==> src/rtl/sm83_pkg.sv <==
// rtl/sm83_pkg.sv - shared SM83 core types and constants
package sm83_pkg;

    typedef logic [7:0] instr_t;

    localparam instr_t OP_INSTR_16 = 8'hCB;

    localparam logic [15:0] DEFAULT_RESET_PC = 16'h0000;

    typedef enum logic [1:0] {
        S_OP   = 2'd0,
        S_HOLD = 2'd1,
        S_IMM  = 2'd2,
        S_HALT = 2'd3
    } fetch_state_t;

endpackage

==> src/rtl/fetch.sv <==
// rtl/fetch.sv - SM83 instruction fetch: PC, byte reads, CB-prefix absorption, immediates, halt
module fetch
    import sm83_pkg::*;
#(
    parameter logic [15:0] RESET_PC = DEFAULT_RESET_PC
) (
    input  logic        clk,
    input  logic        rst,
    output logic        o_mem_req,
    output logic [15:0] o_mem_addr,
    input  logic        i_mem_ack,
    input  logic [7:0]  i_mem_rdata,
    output instr_t      o_instr,
    output logic        o_is_instr16,
    output logic        o_instr_valid,
    input  logic        i_next,
    input  logic        i_imm_req,
    output logic [7:0]  o_imm,
    output logic        o_imm_valid,
    input  logic        i_pc_load,
    input  logic [15:0] i_pc_value,
    input  logic        i_halt,
    input  logic        i_wake,
    output logic [15:0] o_pc
);

    fetch_state_t state_q, state_d;
    logic [15:0]  pc_q, pc_d;
    logic         prefix_q, prefix_d;
    instr_t       instr_q, instr_d;
    logic         is16_q, is16_d;
    logic         valid_q, valid_d;
    logic [7:0]   imm_q, imm_d;
    logic         imm_valid_q, imm_valid_d;

    assign o_mem_req     = (state_q == S_OP) || (state_q == S_IMM);
    assign o_mem_addr    = pc_q;
    assign o_pc          = pc_q;
    assign o_instr       = instr_q;
    assign o_is_instr16  = is16_q;
    assign o_instr_valid = valid_q;
    assign o_imm         = imm_q;
    assign o_imm_valid   = imm_valid_q;

    always_comb begin
        state_d     = state_q;
        pc_d        = pc_q;
        prefix_d    = prefix_q;
        instr_d     = instr_q;
        is16_d      = is16_q;
        valid_d     = valid_q;
        imm_d       = imm_q;
        imm_valid_d = 1'b0;

        if (i_pc_load) begin
            // A load overrides everything, including an ack arriving this cycle
            pc_d     = i_pc_value;
            prefix_d = 1'b0;
            valid_d  = 1'b0;
            state_d  = S_OP;
        end else begin
            unique case (state_q)
                S_OP: begin
                    if (i_mem_ack) begin
                        pc_d = pc_q + 16'd1;
                        if (i_mem_rdata == OP_INSTR_16 && !prefix_q) begin
                            prefix_d = 1'b1;
                        end else begin
                            instr_d  = i_mem_rdata;
                            is16_d   = prefix_q;
                            prefix_d = 1'b0;
                            valid_d  = 1'b1;
                            state_d  = S_HOLD;
                        end
                    end
                end
                S_HOLD: begin
                    if (i_next) begin
                        valid_d = 1'b0;
                        state_d = S_OP;
                    end else if (i_halt) begin
                        valid_d = 1'b0;
                        state_d = S_HALT;
                    end else if (i_imm_req) begin
                        state_d = S_IMM;
                    end
                end
                S_IMM: begin
                    if (i_mem_ack) begin
                        pc_d        = pc_q + 16'd1;
                        imm_d       = i_mem_rdata;
                        imm_valid_d = 1'b1;
                        state_d     = S_HOLD;
                    end
                end
                S_HALT: begin
                    if (i_wake) state_d = S_OP;
                end
                default: state_d = S_OP;
            endcase
        end
    end

    always_ff @(posedge clk or posedge rst) begin
        if (rst) begin
            state_q     <= S_OP;
            pc_q        <= RESET_PC;
            prefix_q    <= 1'b0;
            instr_q     <= 8'h00;
            is16_q      <= 1'b0;
            valid_q     <= 1'b0;
            imm_q       <= 8'h00;
            imm_valid_q <= 1'b0;
        end else begin
            state_q     <= state_d;
            pc_q        <= pc_d;
            prefix_q    <= prefix_d;
            instr_q     <= instr_d;
            is16_q      <= is16_d;
            valid_q     <= valid_d;
            imm_q       <= imm_d;
            imm_valid_q <= imm_valid_d;
        end
    end

endmodule

==> config.mk <==
export PLATFORM = ihp-sg13g2
export DESIGN_NAME = fetch
export DESIGN_NICKNAME = d
export VERILOG_FILES = /design/src/rtl/sm83_pkg.sv /design/src/rtl/fetch.sv
export SDC_FILE = /design/constraint.sdc
export NUM_CORES = 1
export LEC_CHECK = 0
export ABC_AREA = 1
export BUFFER_PORTS_ARGS = -buffer_cell sg13g2_buf_1
export CAP_MARGIN = 20
export CORE_MARGIN = 20
export CORE_UTILIZATION = 50
export DETAILED_ROUTE_END_ITERATION = 7
export PLACE_DENSITY_LB_ADDON = 0.3
export SYNTH_ARGS = -nofsm -noshare
export SYNTH_HDL_FRONTEND = slang
export SYNTH_SLANG_ARGS = --single-unit
==> constraint.sdc <==
create_clock -name clk -period 1.6 [get_ports clk]
set_input_delay 0.32 -clock clk [delete_from_list [all_inputs] [get_ports clk]]
set_output_delay 0.32 -clock clk [all_outputs]
set_load 0.05 [all_outputs]
Yosys cells after proc, flatten, opt, wreduce, memory -nomap -nowiden

Cells that the tools add are included.

Flip-flop bits (word level): 38
Memory bits (read-only): 0
Word-level logic and storage cells: 61
Memories: 0
Output and inout bits: 52
Memory bits (writable): 0
Bits in latches: 0

Multiplexer cells: 25
Equal/unequal tests: 10
$add $sub $neg: 1
$mul: 0
Divide/modulo/power cells: 0
Bitwise logic cells: 2
Shift operators: 0
Order comparisons: 0
Reduce and logical (&&, ||, !) cells: 15

Operator list:

| kind                                                 | number |
|---|---|
| two-way mux 16 bit                                   | 3 |
| adder 16 x 1 -> 16 bit (second input constant)       | 1 |
| two-way mux 2 bit                                    | 8 |
| two-way mux 1 bit                                    | 12 |
| inequality test 3 bit (second input constant)        | 4 |
| equality test 8 bit (second input constant)          | 1 |
| one-hot mux 2 bit (4 select lines)                   | 1 |
| AND reduction 4 bit                                  | 2 |
| nonzero test 2 bit                                   | 3 |
| inequality test 5 bit (second input constant)        | 1 |
| AND reduction 5 bit                                  | 1 |
| equality test 2 bit (second input constant)          | 2 |
| inequality test 4 bit (second input constant)        | 1 |
| AND reduction 2 bit                                  | 2 |
| AND reduction 3 bit                                  | 1 |
| nonzero test 3 bit                                   | 1 |
| equality test 2 x 1 -> 1 bit (second input constant) | 1 |
| zero test 2 bit                                      | 1 |
| NOT 1 bit                                            | 2 |
| one-hot mux 1 bit (2 select lines)                   | 1 |
| OR reduction 2 bit                                   | 1 |
| logical AND 1 bit                                    | 1 |
| zero test 1 bit                                      | 1 |
| logical OR 1 bit                                     | 1 |

Longest topological paths before layout

Depth in word-level cells: 6
Gate-level depth with buffers: 11
Gate-level depth less buffers: 11

Least setup slack after synthesis

OpenSTA, ideal clock, no wires.

Path type: flip-flop to flip-flop
Start: register pc_q[0] (netlist: o_mem_addr[0])
End: register pc_q[15] (netlist: o_mem_addr[15])
Arrival: 1.520 ns
Period minus slack after synthesis: 1.640 ns
Stages on the path, launching flop included: 12
Data required time: 1.480 ns
Path slack: -0.040 ns
Buffers on the path: 0
Path through: dfrbpq_1 > nand2_2 > nor3_2 > nand4_1 > nor3_2 > nand4_1 > nor3_2 > nand2_1 > nand2_1 > nand3_1 > nand2_1 > nand2_1

Word-level cells in the longest chain between the ends: 4

Ends and longest elaborated chain:

| item                   | line                     | RTL |
|---|---|---|
| start, declared        | fetch.sv:28              | `logic [15:0] pc_q, pc_d;` |
| start signal, assigned | fetch.sv:116             | `pc_q <= pc_d;` |
| adder 16 x 1 -> 16 bit | fetch.sv:65, fetch.sv:90 |  |
| two-way mux 16 bit     | fetch.sv:64, fetch.sv:89 |  |
| two-way mux 16 bit     | --                       |  |
| two-way mux 16 bit     | fetch.sv:55              | `if (i_pc_load) begin` |

No other way between the ends. The select of a mux whose other input is x is not followed.
A chain may end at the register's enable or synchronous reset.

Worst setup path after layout

Start: register pc_q[0] (netlist: o_mem_addr[0])
End: register pc_q[13] (netlist: o_mem_addr[13])

The elaborated chain is that of the path after synthesis.

==> metrics <==
Worst setup endpoint o_mem_addr[13]; slew margin rel. 0.869; syn nets 279; Crit Path Category reg -> reg; post-synthesis simple-gate area fraction 0.187; area post-placement 0.00418 mm^2; most frequent cell after synthesis nand2_1; main combinational cell family by area after synthesis simple AND/OR/NAND/NOR gates; FMAX 686 MHz; Cell variety after synth 24; DR DRC count 0; Tightest Pin Transition 0.329 ns; top routing layer used Metal4; Netlist Area Pre-Place approximately 0.0036 mm^2; worst-case reg-to-reg path depth 12; mux share of post-synthesis cell area 0; PwrDens 744 mW/mm^2; clock root buffer buf_4; Buffers on Ports 83; Post-Route Utilization 0.653; Initial DRT Pass Iterations 4; overall power 0.00325 W; vias after detailed routing 1834; Slew Limit Fails 0; gr usage total 0.0684; max-fanout violation count 0; WL final 7.59 mm; routed wire length per instance approximately 22 um; diode count 0; first-pass GRT wire length 12.0 mm; Die Area 0.0156 mm^2; vias per std cell roughly 5.3; initial antenna violation count 0; chip height 125 um; final-report hold violation count 0; crit path max fanout 4; top cells by count, synth nand2_1, o21ai_1, dfrbpq_1; tap cells 0; largest area contributor in the netlist dfrbpq_1; CORE AREA between 0.006 and 0.007 mm^2; WL Metal4 about 100 um; complex-gate fraction of the synthesized area 0.166; std cell rows 21; max capacitance violation total 0; Metal2 WL 4.13 mm; I/O pins 84; synth top area cells dfrbpq_1, o21ai_1, nand2_1; DR WL Metal3 3.36 mm; worst reg2reg startpoint o_mem_addr[0]; Area growth syn-to-layout 21.8%; Nets approximately 370; final period demand of the worst path ~1.5 ns; post-layout instance count excluding filler cells ~350; Critical Path AT 1.54 ns; ANT nets after route 0; post-synthesis xor/xnor area fraction 0.0162; fillers 383; CTS tree done; reg2reg end o_mem_addr[13]; worst path required time 1.69 ns; share of cells above drive strength 1 0.0605; Worst VDD drop between 4 and 5 mV; total grt overflow 0; Clock Tree Buf Depth 2; Starting Density 0.536; endpoint class of the critical path register; CP Launch Point o_mem_addr[0]; clock sinks 38; HPWL after DPL 6.32 mm; Placed Instances 329; 1st-iter DRT viols 65; clk_skew 0.00428 ns; cts hold-fix bufs 0; Yosys reg bits 38; status finished clean; design area 0.00438 mm^2; CTS Buf Count 9; largest net degree at the start of global routing 9; vias in the first global route 1894; fin crit share 0.911; final setup vio count 0; Synth Warn # 1; Top FF cell, synth dfrbpq_1; leakage 162 nW; H-tree levels 3; Reg clk slew, reported paths 0.04 ns; die width between 100 and 150 um; Hold Crit Class in -> reg; R2R setup slack around 0.14 ns; cell count after synthesis around 250; Syn Area/Cell 14.6 um^2; sequential area share after synthesis 0.518; GP Congestion 0.539; Clock Latency Late Sink 0.22 ns; Setup crit start kind register; top cell type's share of synthesized area 0.518
[per-stage QoR]
step / hold WS (ns) / setup slack, ns / TNS [ns]
after floorplan: 0.294 / 0.0560 / 0
after global placement: 0.276 / 0.0862 / 0
after CTS: 0.268 / 0.0822 / 0
after global routing: 0.277 / -0.00864 / -0.0131
after detailed placement: 0.280 / 0.0641 / 0
final: 0.275 / 0.142 / 0
[cell usage in the layout (no fill, tap or decap), drive strengths merged]
cell	instances
buf	123
nand3	6
nand2	44
nor2b	2
xor2	1
nand2b	3
a21oi	14
dfrbpq	38
and2	2
nand4	3
a221oi	1
nor2	13
nor4	1
o21ai	41
a21o	3
xnor2	3
nor3	8
inv	37
a22oi	4
[registers in the layout, summed over array words and instances, names as in the netlist]
register       cells
o_mem_addr        16
o_imm              8
o_instr            8
state_q            2
o_imm_valid        1
o_instr_valid      1
o_is_instr16       1
prefix_q           1
[per-layer routing]
| metal | GRT usage | vias up |
|---|---|---|
| Metal5 | 0 | - |
| Metal4 | 0 | 0 |
| Metal3 | 0.107 | 30 |
| Metal2 | 0.175 | 792 |
| Metal1 | - | 1012 |
[cell type report]
| class | count | area, um^2 | area share |
|---|---|---|---|
| clock buffers | 14 | 167 | 0.0381 |
| clock inverters | 2 | 10.9 | 0.00249 |
| inverters | 35 | 194 | 0.0444 |
| multi-input cells | 149 | 1330 | 0.303 |
| flip-flops and latches | 38 | 1870 | 0.427 |
| repair buffers | 109 | 809 | 0.185 |
[what timing repair did]
item | CTS | global route
gates resized for setup | 0 | 0
endpoints found under the setup margin | 0 | 3
setup buffers | 0 | 2
[critical path, stage by stage (launching register included)]
cell and delay (ns):
dfrbpq_2 0.20, nand2_2 0.08, nor3_2 0.11, nand4_1 0.11, buf_2 0.12, nor3_2 0.13
nand4_1 0.16, buf_1 0.13, inv_1 0.04, a21oi_1 0.05, o21ai_1 0.09, nand2b_1 0.07
o21ai_1 0.04
[worst min-delay path by stage]
stage	startpoint	to	cells past startpoint
after CTS	i_pc_value[1]	o_mem_addr[1]	3
after floorplan	prefix_q	prefix_q	2
after global routing	i_pc_value[1]	o_mem_addr[1]	3
final	i_pc_value[1]	o_mem_addr[1]	3
after detailed placement	o_instr[3]	o_instr[3]	2
after global placement	o_instr[3]	o_instr[3]	2
[logic make-up (layout without fill, tap and decap cells)]
family / Yosys count / after routing
AOI/OAI and AO/OA: 63 / 63
xor gates and xnor gates: 4 / 4
buffers and inverters: 60 / 160
DFF: 38 / 38
and+or+nand+nor: 82 / 82
[power breakdown]
group / internal [W] / switching (W) / total, W
Combinational: 0.000232 / 0.000838 / 0.00107
Sequential: 0.00161 / 0.000111 / 0.00172
Clock: 0.000245 / 0.000216 / 0.000461
Total: 0.00209 / 0.00116 / 0.00325
(Power assumes the default switching activity.)
